--- src/rtl/inst_fetch.sv ---
// Instruction-fetch stage: owns the PC and a direct-mapped one-word-per-line I-cache.
// Cache misses are refilled from mem_ctrl. Fetched words reach decode as registered pc/inst/valid.
module inst_fetch #(
  parameter int ADDR_LEN   = 32,
  parameter int INST_LEN   = 32,
  parameter int INDEX_BITS = 6
) (
  input  logic                clk,
  input  logic                rst,
  input  logic                rdy,
  output logic [ADDR_LEN-1:0] mc_if_addr,
  output logic                mc_if_request,
  input  logic [INST_LEN-1:0] mc_if_inst,
  input  logic                mc_if_enable,
  input  logic                jump_en,
  input  logic [ADDR_LEN-1:0] jump_target,
  input  logic                stall,
  output logic [ADDR_LEN-1:0] id_pc,
  output logic [INST_LEN-1:0] id_inst,
  output logic                id_valid
);

  localparam int LINES   = 1 << INDEX_BITS;
  localparam int TAG_LEN = ADDR_LEN - INDEX_BITS - 2;

  typedef enum logic {IDLE, MISS} state_t;

  state_t              state, state_next;
  logic [ADDR_LEN-1:0] pc, pc_next, id_pc_next;
  logic [INST_LEN-1:0] id_inst_next;
  logic                id_valid_next;
  logic                fill;

  logic [LINES-1:0]    line_valid;
  logic [TAG_LEN-1:0]  tag_mem  [LINES];
  logic [INST_LEN-1:0] data_mem [LINES];

  logic [INDEX_BITS-1:0] index;
  logic [TAG_LEN-1:0]    tag;
  logic                  hit;

  assign index = pc[INDEX_BITS+1:2];
  assign tag   = pc[ADDR_LEN-1:INDEX_BITS+2];
  assign hit   = line_valid[index] && (tag_mem[index] == tag);

  // A redirect cancels the outstanding request in the very cycle it arrives.
  assign mc_if_request = (state == MISS) && !jump_en;
  assign mc_if_addr    = (state == MISS) ? pc : '0;

  always_comb begin
    state_next    = state;
    pc_next       = pc;
    id_pc_next    = id_pc;
    id_inst_next  = id_inst;
    id_valid_next = id_valid;
    fill          = 1'b0;
    if (jump_en) begin
      pc_next       = {jump_target[ADDR_LEN-1:2], 2'b00};
      state_next    = IDLE;
      id_valid_next = 1'b0;
    end else begin
      case (state)
        IDLE: begin
          if (!stall) begin
            if (hit) begin
              id_valid_next = 1'b1;
              id_pc_next    = pc;
              id_inst_next  = data_mem[index];
              pc_next       = pc + ADDR_LEN'(4);
            end else begin
              id_valid_next = 1'b0;
              state_next    = MISS;
            end
          end
        end
        MISS: begin
          // Under stall the refilled word only lands in the cache and is re-read as a hit later.
          if (mc_if_enable) begin
            fill       = 1'b1;
            state_next = IDLE;
            if (!stall) begin
              id_valid_next = 1'b1;
              id_pc_next    = pc;
              id_inst_next  = mc_if_inst;
              pc_next       = pc + ADDR_LEN'(4);
            end
          end
        end
        default: state_next = IDLE;
      endcase
    end
  end

  always_ff @(posedge clk) begin
    if (rst) begin
      state      <= IDLE;
      pc         <= '0;
      id_pc      <= '0;
      id_inst    <= '0;
      id_valid   <= 1'b0;
      line_valid <= '0;
    end else if (rdy) begin
      state    <= state_next;
      pc       <= pc_next;
      id_pc    <= id_pc_next;
      id_inst  <= id_inst_next;
      id_valid <= id_valid_next;
      if (fill) line_valid[index] <= 1'b1;
    end
  end

  // Data and tag arrays are deliberately left unreset; the valid bits guard them.
  always_ff @(posedge clk) begin
    if (!rst && rdy && fill) begin
      tag_mem[index]  <= tag;
      data_mem[index] <= mc_if_inst;
    end
  end

endmodule

--- config.mk ---
export PLATFORM = asap7
export DESIGN_NAME = inst_fetch
export DESIGN_NICKNAME = d
export VERILOG_FILES = /design/src/rtl/inst_fetch.sv
export SDC_FILE = /design/constraint.sdc
export NUM_CORES = 2
export LEC_CHECK = 0
export BUFFER_PORTS_ARGS = -buffer_cell BUFx2_ASAP7_75t_R
export CAP_MARGIN = 20
export CORE_UTILIZATION = 40
export CORNER = BC
export DETAILED_ROUTE_END_ITERATION = 8
export PLACE_DENSITY = 0.68
export SKIP_LAST_GASP = 1
export SLEW_MARGIN = 40
export SYNTH_ARGS = -nofsm -noshare
export SYNTH_HDL_FRONTEND = slang
export SYNTH_SLANG_ARGS = --single-unit
--- constraint.sdc ---
# times in ps, capacitances in fF
create_clock -name clk -period 480 [get_ports clk]
set_input_delay 0 -clock clk [delete_from_list [all_inputs] [get_ports clk]]
set_output_delay 0 -clock clk [all_outputs]
set_load 2 [all_outputs]
--- asap7_excerpts/config.mk ---
# Some lines of asap7/config.mk
# A value set with ?= is a default, which the design's own settings replace.
export DONT_USE_CELLS          = *x1p*_ASAP7* *xp*_ASAP7*
export DONT_USE_CELLS          += SDF* ICG*
export IO_PLACER_H             ?= M4
export IO_PLACER_V             ?= M5
export MIN_ROUTING_LAYER       ?= M2
export MIN_CLK_ROUTING_LAYER   ?= M4
export MAX_ROUTING_LAYER       ?= M7
--- asap7_excerpts/tech.lef ---
# Some lines of asap7/lef/asap7_tech_1x_201209.lef
LAYER M1
  TYPE ROUTING ;
  DIRECTION VERTICAL ;
  PITCH 0.036 ;
  WIDTH 0.018 ;
END M1
LAYER M2
  TYPE ROUTING ;
  DIRECTION HORIZONTAL ;
  WIDTH 0.018 ;
  PITCH 0.045 0.036 ;
END M2
LAYER M3
  TYPE ROUTING ;
  DIRECTION VERTICAL ;
  PITCH 0.036 ;
  WIDTH 0.018 ;
END M3
LAYER M4
  TYPE ROUTING ;
  DIRECTION HORIZONTAL ;
  PITCH 0.048 ;
  WIDTH 0.024 ;
END M4
LAYER M5
  TYPE ROUTING ;
  DIRECTION VERTICAL ;
  PITCH 0.048 ;
  WIDTH 0.024 ;
END M5
LAYER M6
  TYPE ROUTING ;
  DIRECTION HORIZONTAL ;
  PITCH 0.064 ;
  WIDTH 0.032 ;
END M6
LAYER M7
  TYPE ROUTING ;
  DIRECTION VERTICAL ;
  PITCH 0.064 ;
  WIDTH 0.032 ;
  TYPE ROUTING ;
  DIRECTION VERTICAL ;
END M7
# Some lines of asap7/lef/asap7sc7p5t_28_R_1x_220121a.lef
SITE asap7sc7p5t
  CLASS CORE ;
  SIZE 0.054 BY 0.270 ;
END asap7sc7p5t
--- asap7_excerpts/setRC.tcl ---
# Some lines of asap7/setRC.tcl
# kohm/um and fF/um, for estimates until the routed wires are extracted.
set_layer_rc -layer M2 -resistance 4.62311E-02 -capacitance 1.84542E-01
set_layer_rc -layer M3 -resistance 3.63251E-02 -capacitance 1.53955E-01
set_layer_rc -layer M4 -resistance 2.03083E-02 -capacitance 1.89434E-01
set_layer_rc -layer M5 -resistance 1.93005E-02 -capacitance 1.71593E-01
set_layer_rc -layer M6 -resistance 1.18619E-02 -capacitance 1.76146E-01
set_layer_rc -layer M7 -resistance 1.25311E-02 -capacitance 1.47030E-01
set_wire_rc -signal -resistance 3.23151E-02 -capacitance 1.73323E-01
set_wire_rc -clock -resistance 5.13971E-02 -capacitance 1.44549E-01
--- asap7_excerpts/cells.lib ---
/* Excerpt of the cell library that the flow read, with its values unchanged. Cells: for some kinds
   of gate, the type with the most instances after synthesis. It also covers part of the worst setup
   path after layout. Delay tables are given for some arcs of that path, cut to the rows and columns
   near its slews and loads. Where several tables fit an arc's edges, the slowest sets its delay;
   tables that set no delay on this path are left out. Further tables are examples, with their first
   few index points only. All files have the units and conditions of the first. Everything else is
   left out. */
/* asap7/lib/NLDM/asap7sc7p5t_AO_RVT_FF_nldm_211120.lib.gz */
library (asap7sc7p5t_AO_RVT_FF_nldm_211120) {
  delay_model : table_lookup;
  capacitive_load_unit (1,ff);
  leakage_power_unit : "1pW";
  time_unit : "1ps";
  voltage_unit : "1V";
  input_threshold_pct_fall : 50;
  input_threshold_pct_rise : 50;
  nom_temperature : 0;
  nom_voltage : 0.77;
  output_threshold_pct_fall : 50;
  output_threshold_pct_rise : 50;
  slew_lower_threshold_pct_fall : 10;
  slew_lower_threshold_pct_rise : 10;
  slew_upper_threshold_pct_fall : 90;
  slew_upper_threshold_pct_rise : 90;
  operating_conditions (PVT_0P77V_0C) {
    process : 1;
    temperature : 0;
    voltage : 0.77;
  }
  lu_table_template (delay_template_7x7_x1) {
    variable_1 : input_net_transition;
    variable_2 : total_output_net_capacitance;
  }
  cell (AO21x1_ASAP7_75t_R) {
    area : 0.08748;
    leakage_power () {
      value : 82.0151;
    }
    pin (Y) {
      direction : output;
      function : "(A1 * A2) + (B)";
      max_capacitance : 46.08;
    }
    pin (A1) {
      direction : input;
      capacitance : 0.620008;
      rise_capacitance : 0.620008;
      fall_capacitance : 0.611597;
    }
    pin (A2) {
      direction : input;
      capacitance : 0.634173;
      rise_capacitance : 0.634173;
      fall_capacitance : 0.634001;
    }
    pin (B) {
      direction : input;
      capacitance : 0.634463;
      rise_capacitance : 0.626818;
      fall_capacitance : 0.634463;
    }
  }
  cell (AOI21x1_ASAP7_75t_R) {
    area : 0.11664;
    pin (Y) {
      direction : output;
      function : "(!A1 * !B) + (!A2 * !B)";
      max_capacitance : 23.04;
      timing () {
        related_pin : "A2";
        timing_sense : negative_unate;
        timing_type : combinational;
        cell_rise (delay_template_7x7_x1) {
          index_1 ("5, 10, 20");
          index_2 ("0.72, 1.44, 2.88");
          values ( \
            "7.57595, 9.43794, 13.1391", \
            "8.77546, 10.6628, 14.3608", \
            "10.5845, 12.7651, 16.7629" \
          );
        }
      }
    }
    pin (A1) {
      direction : input;
      capacitance : 1.23979;
      rise_capacitance : 1.22328;
      fall_capacitance : 1.23979;
    }
    pin (A2) {
      direction : input;
      capacitance : 1.08977;
      rise_capacitance : 1.08884;
      fall_capacitance : 1.08977;
    }
    pin (B) {
      direction : input;
      capacitance : 1.24162;
      rise_capacitance : 1.24162;
      fall_capacitance : 1.23913;
    }
  }
}
/* asap7/lib/NLDM/asap7sc7p5t_INVBUF_RVT_FF_nldm_220122.lib.gz */
library (asap7sc7p5t_INVBUF_RVT_FF_nldm_211120) {
  lu_table_template (delay_template_7x7_x1) {
    variable_1 : input_net_transition;
    variable_2 : total_output_net_capacitance;
  }
  cell (BUFx12f_ASAP7_75t_R) {
    area : 0.26244;
    pin (Y) {
      direction : output;
      function : "A";
      max_capacitance : 368.64;
      timing () {
        related_pin : "A";
        timing_sense : positive_unate;
        timing_type : combinational;
        cell_fall (delay_template_7x7_x1) {
          index_1 ("10, 20, 40, 80");
          index_2 ("23.04, 46.08, 92.16");
          values ( \
            "18.5397, 23.7199, 33.5404", \
            "21.5805, 26.7748, 36.5894", \
            "26.1282, 31.413, 41.3017", \
            "32.5475, 37.9913, 47.9343" \
          );
        }
      }
    }
    pin (A) {
      direction : input;
      capacitance : 2.60175;
      rise_capacitance : 2.60175;
      fall_capacitance : 2.59691;
    }
  }
}
/* asap7/lib/NLDM/asap7sc7p5t_OA_RVT_FF_nldm_211120.lib.gz */
library (asap7sc7p5t_OA_RVT_FF_nldm_211120) {
  lu_table_template (delay_template_7x7_x1) {
    variable_1 : input_net_transition;
    variable_2 : total_output_net_capacitance;
  }
  cell (OA211x2_ASAP7_75t_R) {
    area : 0.11664;
    pin (Y) {
      direction : output;
      function : "(A1 * B * C) + (A2 * B * C)";
      max_capacitance : 92.16;
      timing () {
        related_pin : "C";
        timing_sense : positive_unate;
        timing_type : combinational;
        when : "(A1 * A2 * B)";
        cell_fall (delay_template_7x7_x1) {
          index_1 ("10, 20, 40");
          index_2 ("1.44, 2.88, 5.76");
          values ( \
            "28.6706, 31.5883, 36.2155", \
            "31.9513, 34.8739, 39.486", \
            "39.046, 41.9706, 46.5695" \
          );
        }
      }
    }
    pin (A1) {
      direction : input;
      capacitance : 0.541166;
      rise_capacitance : 0.536639;
      fall_capacitance : 0.541166;
    }
    pin (A2) {
      direction : input;
      capacitance : 0.570419;
      rise_capacitance : 0.570067;
      fall_capacitance : 0.570419;
    }
    pin (B) {
      direction : input;
      capacitance : 0.437017;
      rise_capacitance : 0.437017;
      fall_capacitance : 0.430291;
    }
    pin (C) {
      direction : input;
      capacitance : 0.447261;
      rise_capacitance : 0.447261;
      fall_capacitance : 0.439142;
    }
  }
}
/* asap7/lib/NLDM/asap7sc7p5t_SIMPLE_RVT_FF_nldm_211120.lib.gz */
library (asap7sc7p5t_SIMPLE_RVT_FF_nldm_250407) {
  lu_table_template (delay_template_7x7) {
    variable_1 : input_net_transition;
    variable_2 : total_output_net_capacitance;
  }
  cell (AND2x2_ASAP7_75t_R) {
    area : 0.08748;
    cell_leakage_power : 91.3895;
    leakage_power () {
      value : 91.3895;
    }
    pin (Y) {
      direction : output;
      function : "(A * B)";
      max_capacitance : 92.16;
    }
    pin (A) {
      direction : input;
      capacitance : 0.565527;
      rise_capacitance : 0.565527;
      fall_capacitance : 0.554236;
    }
    pin (B) {
      direction : input;
      capacitance : 0.577011;
      rise_capacitance : 0.576139;
      fall_capacitance : 0.577011;
    }
  }
  cell (AND4x1_ASAP7_75t_R) {
    area : 0.10206;
    pin (Y) {
      direction : output;
      function : "(A * B * C * D)";
      max_capacitance : 46.08;
      timing () {
        related_pin : "D";
        timing_sense : positive_unate;
        timing_type : combinational;
        cell_rise (delay_template_7x7) {
          index_1 ("10, 20, 40");
          index_2 ("0.72, 1.44, 2.88");
          values ( \
            "22.1376, 25.022, 29.858", \
            "23.1777, 26.0617, 30.894", \
            "24.6138, 27.5692, 32.4811" \
          );
        }
      }
    }
    pin (A) {
      direction : input;
      capacitance : 0.65759;
      rise_capacitance : 0.656388;
      fall_capacitance : 0.65759;
    }
    pin (B) {
      direction : input;
      capacitance : 0.613859;
      rise_capacitance : 0.613859;
      fall_capacitance : 0.603316;
    }
    pin (C) {
      direction : input;
      capacitance : 0.612111;
      rise_capacitance : 0.612111;
      fall_capacitance : 0.600632;
    }
    pin (D) {
      direction : input;
      capacitance : 0.630056;
      rise_capacitance : 0.630056;
      fall_capacitance : 0.617848;
    }
  }
  cell (NAND2x1_ASAP7_75t_R) {
    area : 0.08748;
    cell_leakage_power : 73.0228;
    leakage_power () {
      value : 73.0228;
    }
    pin (Y) {
      direction : output;
      function : "(!A) + (!B)";
      max_capacitance : 46.08;
    }
    pin (A) {
      direction : input;
      capacitance : 1.07898;
      rise_capacitance : 1.07898;
      fall_capacitance : 1.04531;
    }
    pin (B) {
      direction : input;
      capacitance : 1.08055;
      rise_capacitance : 1.07894;
      fall_capacitance : 1.08055;
    }
  }
  cell (OR3x2_ASAP7_75t_R) {
    area : 0.10206;
    pin (Y) {
      direction : output;
      function : "(A) + (B) + (C)";
      max_capacitance : 92.16;
      timing () {
        related_pin : "C";
        timing_sense : positive_unate;
        timing_type : combinational;
        cell_fall (delay_template_7x7) {
          index_1 ("5, 10, 20");
          index_2 ("1.44, 2.88, 5.76, 11.52");
          values ( \
            "24.4282, 27.352, 32.0677, 39.999", \
            "25.3237, 28.2422, 32.9567, 40.8896", \
            "27.023, 29.9376, 34.6591, 42.5824" \
          );
        }
      }
    }
    pin (A) {
      direction : input;
      capacitance : 0.654571;
      rise_capacitance : 0.654571;
      fall_capacitance : 0.653536;
    }
    pin (B) {
      direction : input;
      capacitance : 0.613134;
      rise_capacitance : 0.601292;
      fall_capacitance : 0.613134;
    }
    pin (C) {
      direction : input;
      capacitance : 0.643408;
      rise_capacitance : 0.630368;
      fall_capacitance : 0.643408;
    }
  }
  cell (XOR2x2_ASAP7_75t_R) {
    area : 0.16038;
    pin (Y) {
      direction : output;
      function : "(A * !B) + (!A * B)";
      max_capacitance : 92.16;
      timing () {
        related_pin : "B";
        timing_sense : non_unate;
        timing_type : combinational;
        cell_rise (delay_template_7x7) {
          index_1 ("10, 20");
          index_2 ("1.44, 2.88");
          values ( \
            "25.3921, 28.0178", \
            "28.3523, 30.9757" \
          );
        }
      }
    }
    pin (A) {
      direction : input;
      capacitance : 0.995826;
      rise_capacitance : 0.918719;
      fall_capacitance : 0.995826;
    }
    pin (B) {
      direction : input;
      capacitance : 1.08174;
      rise_capacitance : 1.08174;
      fall_capacitance : 1.0752;
    }
  }
}
/* asap7/lib/NLDM/asap7sc7p5t_SEQ_RVT_FF_nldm_220123.lib */
library (asap7sc7p5t_SEQ_RVT_FF_nldm_220123) {
  power_lut_template (passive_power_template_7x1) {
    variable_1 : input_transition_time;
  }
  cell (DFFHQNx1_ASAP7_75t_R) {
    area : 0.2916;
    leakage_power () {
      value : 150.698;
    }
    pin (QN) {
      direction : output;
      function : "IQN";
      max_capacitance : 46.08;
    }
    pin (CLK) {
      direction : input;
      capacitance : 0.52201;
      rise_capacitance : 0.517449;
      fall_capacitance : 0.52201;
      internal_power () {
        when : "(!D * !QN)";
        fall_power (passive_power_template_7x1) {
          index_1 ("5, 10, 20");
          values ( \
            "0.729938, 0.724046, 0.718802" \
          );
        }
      }
    }
    pin (D) {
      direction : input;
      capacitance : 0.62135;
      rise_capacitance : 0.62135;
      fall_capacitance : 0.619256;
    }
    ff (IQN,IQNN) {
      clocked_on : "CLK";
      next_state : "!D";
    }
  }
}
## After elaboration in Yosys (flattened, before gate mapping)

Memories as Yosys holds them, arrays and structs flattened. A register that Yosys moved wholly into a read port is not among the register bits.
Index checks and enable logic that the tools add are counted.

- Bits in registers: 162
- Bits in writable memories: 3,584
- Bits of input ports: 70
- Output and inout bits: 98
- Logic and storage cells: 75
- Memories: 2

Memory list:

| name | words | width | rd ports | clocked after Yosys merged registers in | wr ports | RTL line | text |
|---|---|---|---|---|---|---|---|
| data_mem | 64 | 32 | 1 | 1 | 1 | 36 | `logic [INST_LEN-1:0] data_mem [LINES];` |
| tag_mem | 64 | 24 | 1 | 1 | 1 | 35 | `logic [TAG_LEN-1:0] tag_mem [LINES];` |

- $add $sub $neg: 1
- $lt $le $gt $ge: 2
- Equality and inequality tests: 9
- Mux-type cells: 41
- Bitwise gates (word level): 3
- Reduce and logical (&&, ||, !) cells: 11

Operator list:

| cell | count |
|---|---|
| $mux W32 | 14 |
| $pmux W32 S2 | 3 |
| $or A64 B64 Y64 | 1 |
| $add A32 B3 Y32 const B | 1 |
| $eq A24 B24 Y1 | 1 |
| $mux W6 | 4 |
| $mux W1 | 16 |
| $ne A3 B3 Y1 const B | 4 |
| $ne A2 B2 Y1 const B | 4 |
| $lt A6 B7 Y1 const B | 1 |
| $bmux W1 S6 | 1 |
| $demux W1 S6 | 1 |
| $ge A6 B1 Y1 const B | 1 |
| $reduce_and A6 Y1 | 1 |
| $logic_and A1 B1 Y1 | 5 |
| $reduce_and A5 Y1 | 1 |
| $pmux W1 S2 | 2 |
| $reduce_and A4 Y1 | 1 |
| $logic_not A1 Y1 | 2 |
| $not A1 Y1 | 2 |
| $reduce_and A2 Y1 | 1 |

## Logic depth before layout (Yosys ltp)

- Depth in word-level cells: 9
- Depth in mapped cells: 19
- Gate-level depth less buffers: 12

## Least setup slack after synthesis

OpenSTA, ideal clock, no wires.

- Path type: register to register
- Start: reg with a tool-made name
- End: reg pc[18]
- Arrival time: 394.4 ps
- Setup slack: 70.2 ps
- Stages on the path, launching flop included: 16
- Path buffers: 5
- Clock period less this slack: 409.8 ps
- Path through: DFFHQNx1 -> BUFx6f -> BUFx6f -> BUFx3 -> OA211x2 -> OA33x2 -> OA31x2 -> AO32x1 -> OA21x2 -> OR4x1 -> OR5x1 -> OR5x1 -> NAND2x1 -> BUFx3 -> BUFx3 -> AO32x1

RTL lines:

| element | RTL line | text |
|---|---|---|
| end signal: assignment | 104 | `pc <= pc_next;` |
| end: declaration | 29 | `logic [ADDR_LEN-1:0] pc, pc_next, id_pc_next;` |

## Cells and area after synthesis, for the excerpt's cell types

Instances and area:

| library cell | count | area of all instances (um2) |
|---|---|---|
| DFFHQNx1 | 3,748 | 1,092.917 |
| AO21x1 | 2,470 | 216.076 |
| NAND2x1 | 2,346 | 205.228 |
| AND2x2 | 1,991 | 174.173 |
| OA211x2 | 1,531 | 178.576 |
| AOI21x1 | 774 | 90.279 |
| AND4x1 | 13 | 1.327 |
| XOR2x2 | 6 | 0.962 |
| OR3x2 | 4 | 0.408 |
| types not in the excerpt (35) | 7,472 | 605.741 |
| all cells | 20,355 | 2,565.686 |

## Cell delays on the worst setup path of the routed design

Loads are pin plus wire capacitance. Wire resistance can move a delay away from a plain table lookup.

- Path type: register to register
- Clock arrival at the launching flip-flop: 109.4 ps

Arcs:

| library cell | arc | edge in and out | wire delay to the input (ps) | slew at the input (ps) | fanout | load (fF) | cell delay (ps) | arrival at the output (ps) |
|---|---|---|---|---|---|---|---|---|
| DFFHQNx3 | CLK to QN | rise to fall | 0.0 | 15.2 | 3 | 5.83 | 57.2 | 166.7 |
| BUFx12f | A to Y | fall to fall | 1.1 | 28.4 | 15 | 26.28 | 19.3 | 187.1 |
| BUFx12f | A to Y | fall to fall | 12.4 | 42.1 | 47 | 48.84 | 23.1 | 222.6 |
| OA211x2 | A2 to Y | fall to fall | 32.1 | 103.0 | 1 | 0.72 | 42.7 | 297.4 |
| OR3x1 | B to Y | fall to fall | 0.1 | 10.9 | 1 | 1.28 | 22.4 | 319.8 |
| AND3x1 | B to Y | fall to fall | 0.2 | 12.4 | 1 | 0.81 | 13.3 | 333.3 |
| OR3x2 | C to Y | fall to fall | 0.1 | 6.7 | 1 | 5.57 | 30.5 | 364.0 |
| OA211x2 | C to Y | fall to fall | 3.6 | 25.6 | 1 | 2.56 | 36.0 | 403.6 |
| XOR2x2 | B to Y | fall to rise | 0.6 | 14.5 | 2 | 2.14 | 28.0 | 432.2 |
| AND4x1 | D to Y | rise to rise | 0.1 | 11.7 | 1 | 1.46 | 25.2 | 457.5 |
| AND5x2 | E to Y | rise to rise | 0.2 | 15.5 | 2 | 4.40 | 34.9 | 492.6 |
| OA21x2 | A2 to Y | rise to rise | 1.1 | 21.4 | 3 | 3.86 | 23.4 | 517.1 |
| BUFx6f | A to Y | rise to rise | 0.5 | 16.4 | 1 | 2.84 | 14.3 | 531.9 |
| BUFx12f | A to Y | rise to rise | 0.3 | 6.5 | 10 | 19.34 | 11.7 | 543.9 |
| BUFx12f | A to Y | rise to rise | 20.3 | 64.8 | 5 | 7.85 | 22.5 | 586.6 |
| OAI21x1 | B to Y | rise to fall | 0.5 | 10.1 | 1 | 1.38 | 9.2 | 596.4 |
| AOI21x1 | A2 to Y | fall to rise | 0.2 | 11.3 | 1 | 0.74 | 9.1 | 605.6 |

- Arrival time: 605.7 ps
- Data required time: 569.4 ps
- Setup slack: -36.2 ps

==> out/qor.yml <==
cts-root-buf: "BUFx16f"
max-slew-margin-rel_pct: 17.59
synth_seq_cells: 3748
grtUsageTotal_pct: 13.08
wl_per_cell_um: 3.625
slowest_stage: "DFFHQNx3"
grt_pass1_vias: 155889
dp_hpwl_um: 48720
busiest_layer: "M2"
use_m2_pct: 31.37
fmax_ghz: 1.937
grt_setup_unrepaired: "true"
finalNetCount: 20350
synth-simple-area-share_pct: 23.43
cp_max_fo: 47
fin_area_mm2: 0.002738
n_fill_cell: 29397
dpl_cell_area_mm2: 0.002557
hold_class: "input port to flip-flop"
die_h_um: 82.09
cp_data_arrival_time_ps: 606
synth_ff_type: "DFFHQNx1"
post-route-util_pct: 42.81
cp_cell_sequence: "BUFx12f > BUFx12f > OA211x2 > OR3x1 > AND3x1 > OR3x2 > OA211x2 > XOR2x2 > AND4x1 > AND5x2 > OA21x2 > BUFx6f > BUFx12f > BUFx12f > OAI21x1 > AOI21x1"
drv_slew: 0
gp_congestion: 0.6116
worstMarginPinSlew_ps: 263.7
avgSynthCellArea_um2: 0.1260
io_buffers: 161
synth.largest_area_cell: "DFFHQNx1"
clk_pin_slew_worst_paths_ps: 17
required_ps: 569
yosys-top-cells-area: "DFFHQNx1, AO21x1, NAND2x1"
synth-xor-area-share_pct: 0.1250
grt-ovfl-total: 0
synth_area_mm2: 0.002566
initial_core_util_pct: 40.11
slowest_delay_ps: 57
ys_async_sr_fraction_pct: 0
cts_htree_levels: 4
synth_comb_area_leader: "compound AO/OA/AOI/OAI gates"
cp.depth: 16
path_buf_inv: 5
postLayoutSetupSlackWorst_ps: -36.24
path_class: "flip-flop to flip-flop"
finClkSkew_ps: 13.05
core_area_mm2: 0.006396
r2r_setup_slack_ps: -36
dr_wl_m4_um: 11760
drt_iter0_drc: 4883
fin_tns_setup_ps: -2159
grt_first_pass_wirelength_um: 106600
chipWidth_um: 82.09
status: "finished, violations left"
drive_above_1_share_pct: 34.30
rows: 296
dieArea_mm2: 0.006738
path_delay_family: "simple AND/OR/NAND/NOR gates"
start_kind: "flip-flop"
crit_top_cell: "BUFx12f"
rr_worst_depth: 16
clock_path_buffers: 4
ys_types: 44
hold_violations: 0
wl_m3_um: 36250
synthCells: 20355
yosysTopAreaCellShare_pct: 42.60
min_path_cells: 10
min_period_over_period_pct: 107.5
via_count: 190275
areaGrowthSynthToFinish_pct: 6.724
drt-pass1-iter-count: 6
finalSetupViolations: 98
cp-end-kind: "flip-flop"
synth-adder-area-share_pct: 0
clk_latency_ps: 114
period_needed_ps: 516.2
cap_violations: 0
synth_compound_area_share_pct: 25.55
violations: "negative setup slack"
diodes: 0
cts_tree: "built"
worst_ir_drop_vdd_mv: 6.417
whs_ps: 11.62
clock-sinks: 3748
wirelength_um: 77840
ys_seq_area_share_pct: 42.60
drt-m2-wl_um: 27620
grtUsagem3_pct: 25.86
p_leak_uw: 2.098
ys_warn_count: 1
grtUsagem4_pct: 4.251
synth_most_common_cell: "DFFHQNx1"
numCtsBuffers: 186
drc_errors: 0
yosys-top-cells-count: "DFFHQNx1, AO21x1, NAND2x1, AND2x2, BUFx2"
grt_max_degree: 119
postRouteAntennaNets: 0
vias_per_cell: 8.862
power_density_mw_per_mm2: 9154
ioPinCount: 168
==> flip-flops by register name, summed over array words and instances (netlist names), named ones only <==
| register | count |
|---|---|
| tag_mem | 1536 |
| line_valid | 64 |
| id_valid | 1 |
| id_inst | 32 |
| state | 1 |
| data_mem | 2048 |
| id_pc | 30 |
| pc | 30 |
==> final timing paths <==
kind / start / to
min: mc_if_inst[0] / data_mem[10][0]
min reg2reg: line_valid[21] / line_valid[21]
max: flip-flop / id_inst[13]
max reg2reg: flip-flop / id_inst[13]
==> final cells by class <==
type                       count  area [um^2]  area share (%)
clock buffer                 296        100.8           3.680
clock inverter                45        5.847          0.2135
inverter                    1489        65.48           2.391
multi-input combinational  13108         1265           46.19
sequential                  3748         1093           39.93
tap                         1039        30.30           1.106
tie                            4       0.1750        0.006390
timing repair buffer        1741        177.4           6.480
timing repair inverter         2       0.1750        0.006390
==> kinds of logic after synthesis <==
logic type,count (synthesis)
and+or+nand+nor,6840
AOI/OAI and AO/OA,6248
DFF,3748
buffers and inverters,3498
xor gates and xnor gates,20
other,1
==> worst reg2reg max path: cells and delay by family (launching register included) <==
kind | cells | stage delay, ps
buf+inv | 5 | 125
simple gates | 5 | 127
flops | 1 | 57
xor+xnor | 1 | 29
compound gates | 5 | 158
==> where the power goes <==
group	internal (uW)	leakage, uW	switching (uW)
registers	11800	0.528	69.9
clock network	6290	0.106	4380
logic	1210	1.46	1270
==> per-layer routing <==
metal / share of wire, % / vias to the layer above
M4: 15 / 1255
M5: 2.8 / 42
M7: 0.0051 / -
M1: - / 67071
M3: 47 / 15561
M2: 35 / 106342
M6: 0.051 / 4
==> repair_timing <==
action	4_1_cts	5_1_grt
endpoints found under the setup margin	99	99
gates resized for setup	38	157
hold buffers	619	3
pin swaps	9	60
setup buffers	18	55
gates cloned	3	29
endpoints found under the hold margin	2164	6
==> per-stage QoR <==
stage          std cells  total power (uW)  worst slack [ps]
2_1_floorplan      20358             14150             70.23
3_3_place_gp       20349             14550            -20.67
3_5_place_dp       20373             14560            -18.81
4_1_cts            21354             24910            0.1104
5_1_grt            21472             25380            -34.51
6_report           21472             25060            -36.24
==> cells in the final DEF (no fill, tap or decap), types with 13 or more instances in the layout <==
master and count:
AO32x1 33, BUFx6f 260, AOI211x1 64, AND3x1 285
BUFx24 189, OR2x2 217, OA33x2 25, BUFx12 33
DFFHQNx1 3725, OAI21x1 224, DFFHQNx2 18, AO33x2 21
AOI21x1 774, NAND2x1 2319, AND2x2 1984, OR5x1 21
AO21x1 2466, OA221x2 23, AO221x1 64, BUFx4f 49
BUFx12f 52, OR3x1 632, BUFx3 569, NOR2x2 18
INVx1 1482, NOR2x1 1194, OR4x1 51, AND3x2 43
AND4x1 13, XNOR2x2 14, INVx3 31, BUFx2 811
NAND2x2 28, OA21x2 937, OAI22x1 42, BUFx16f 62
OA211x2 1531
Power figures use the tool's default switching activity.
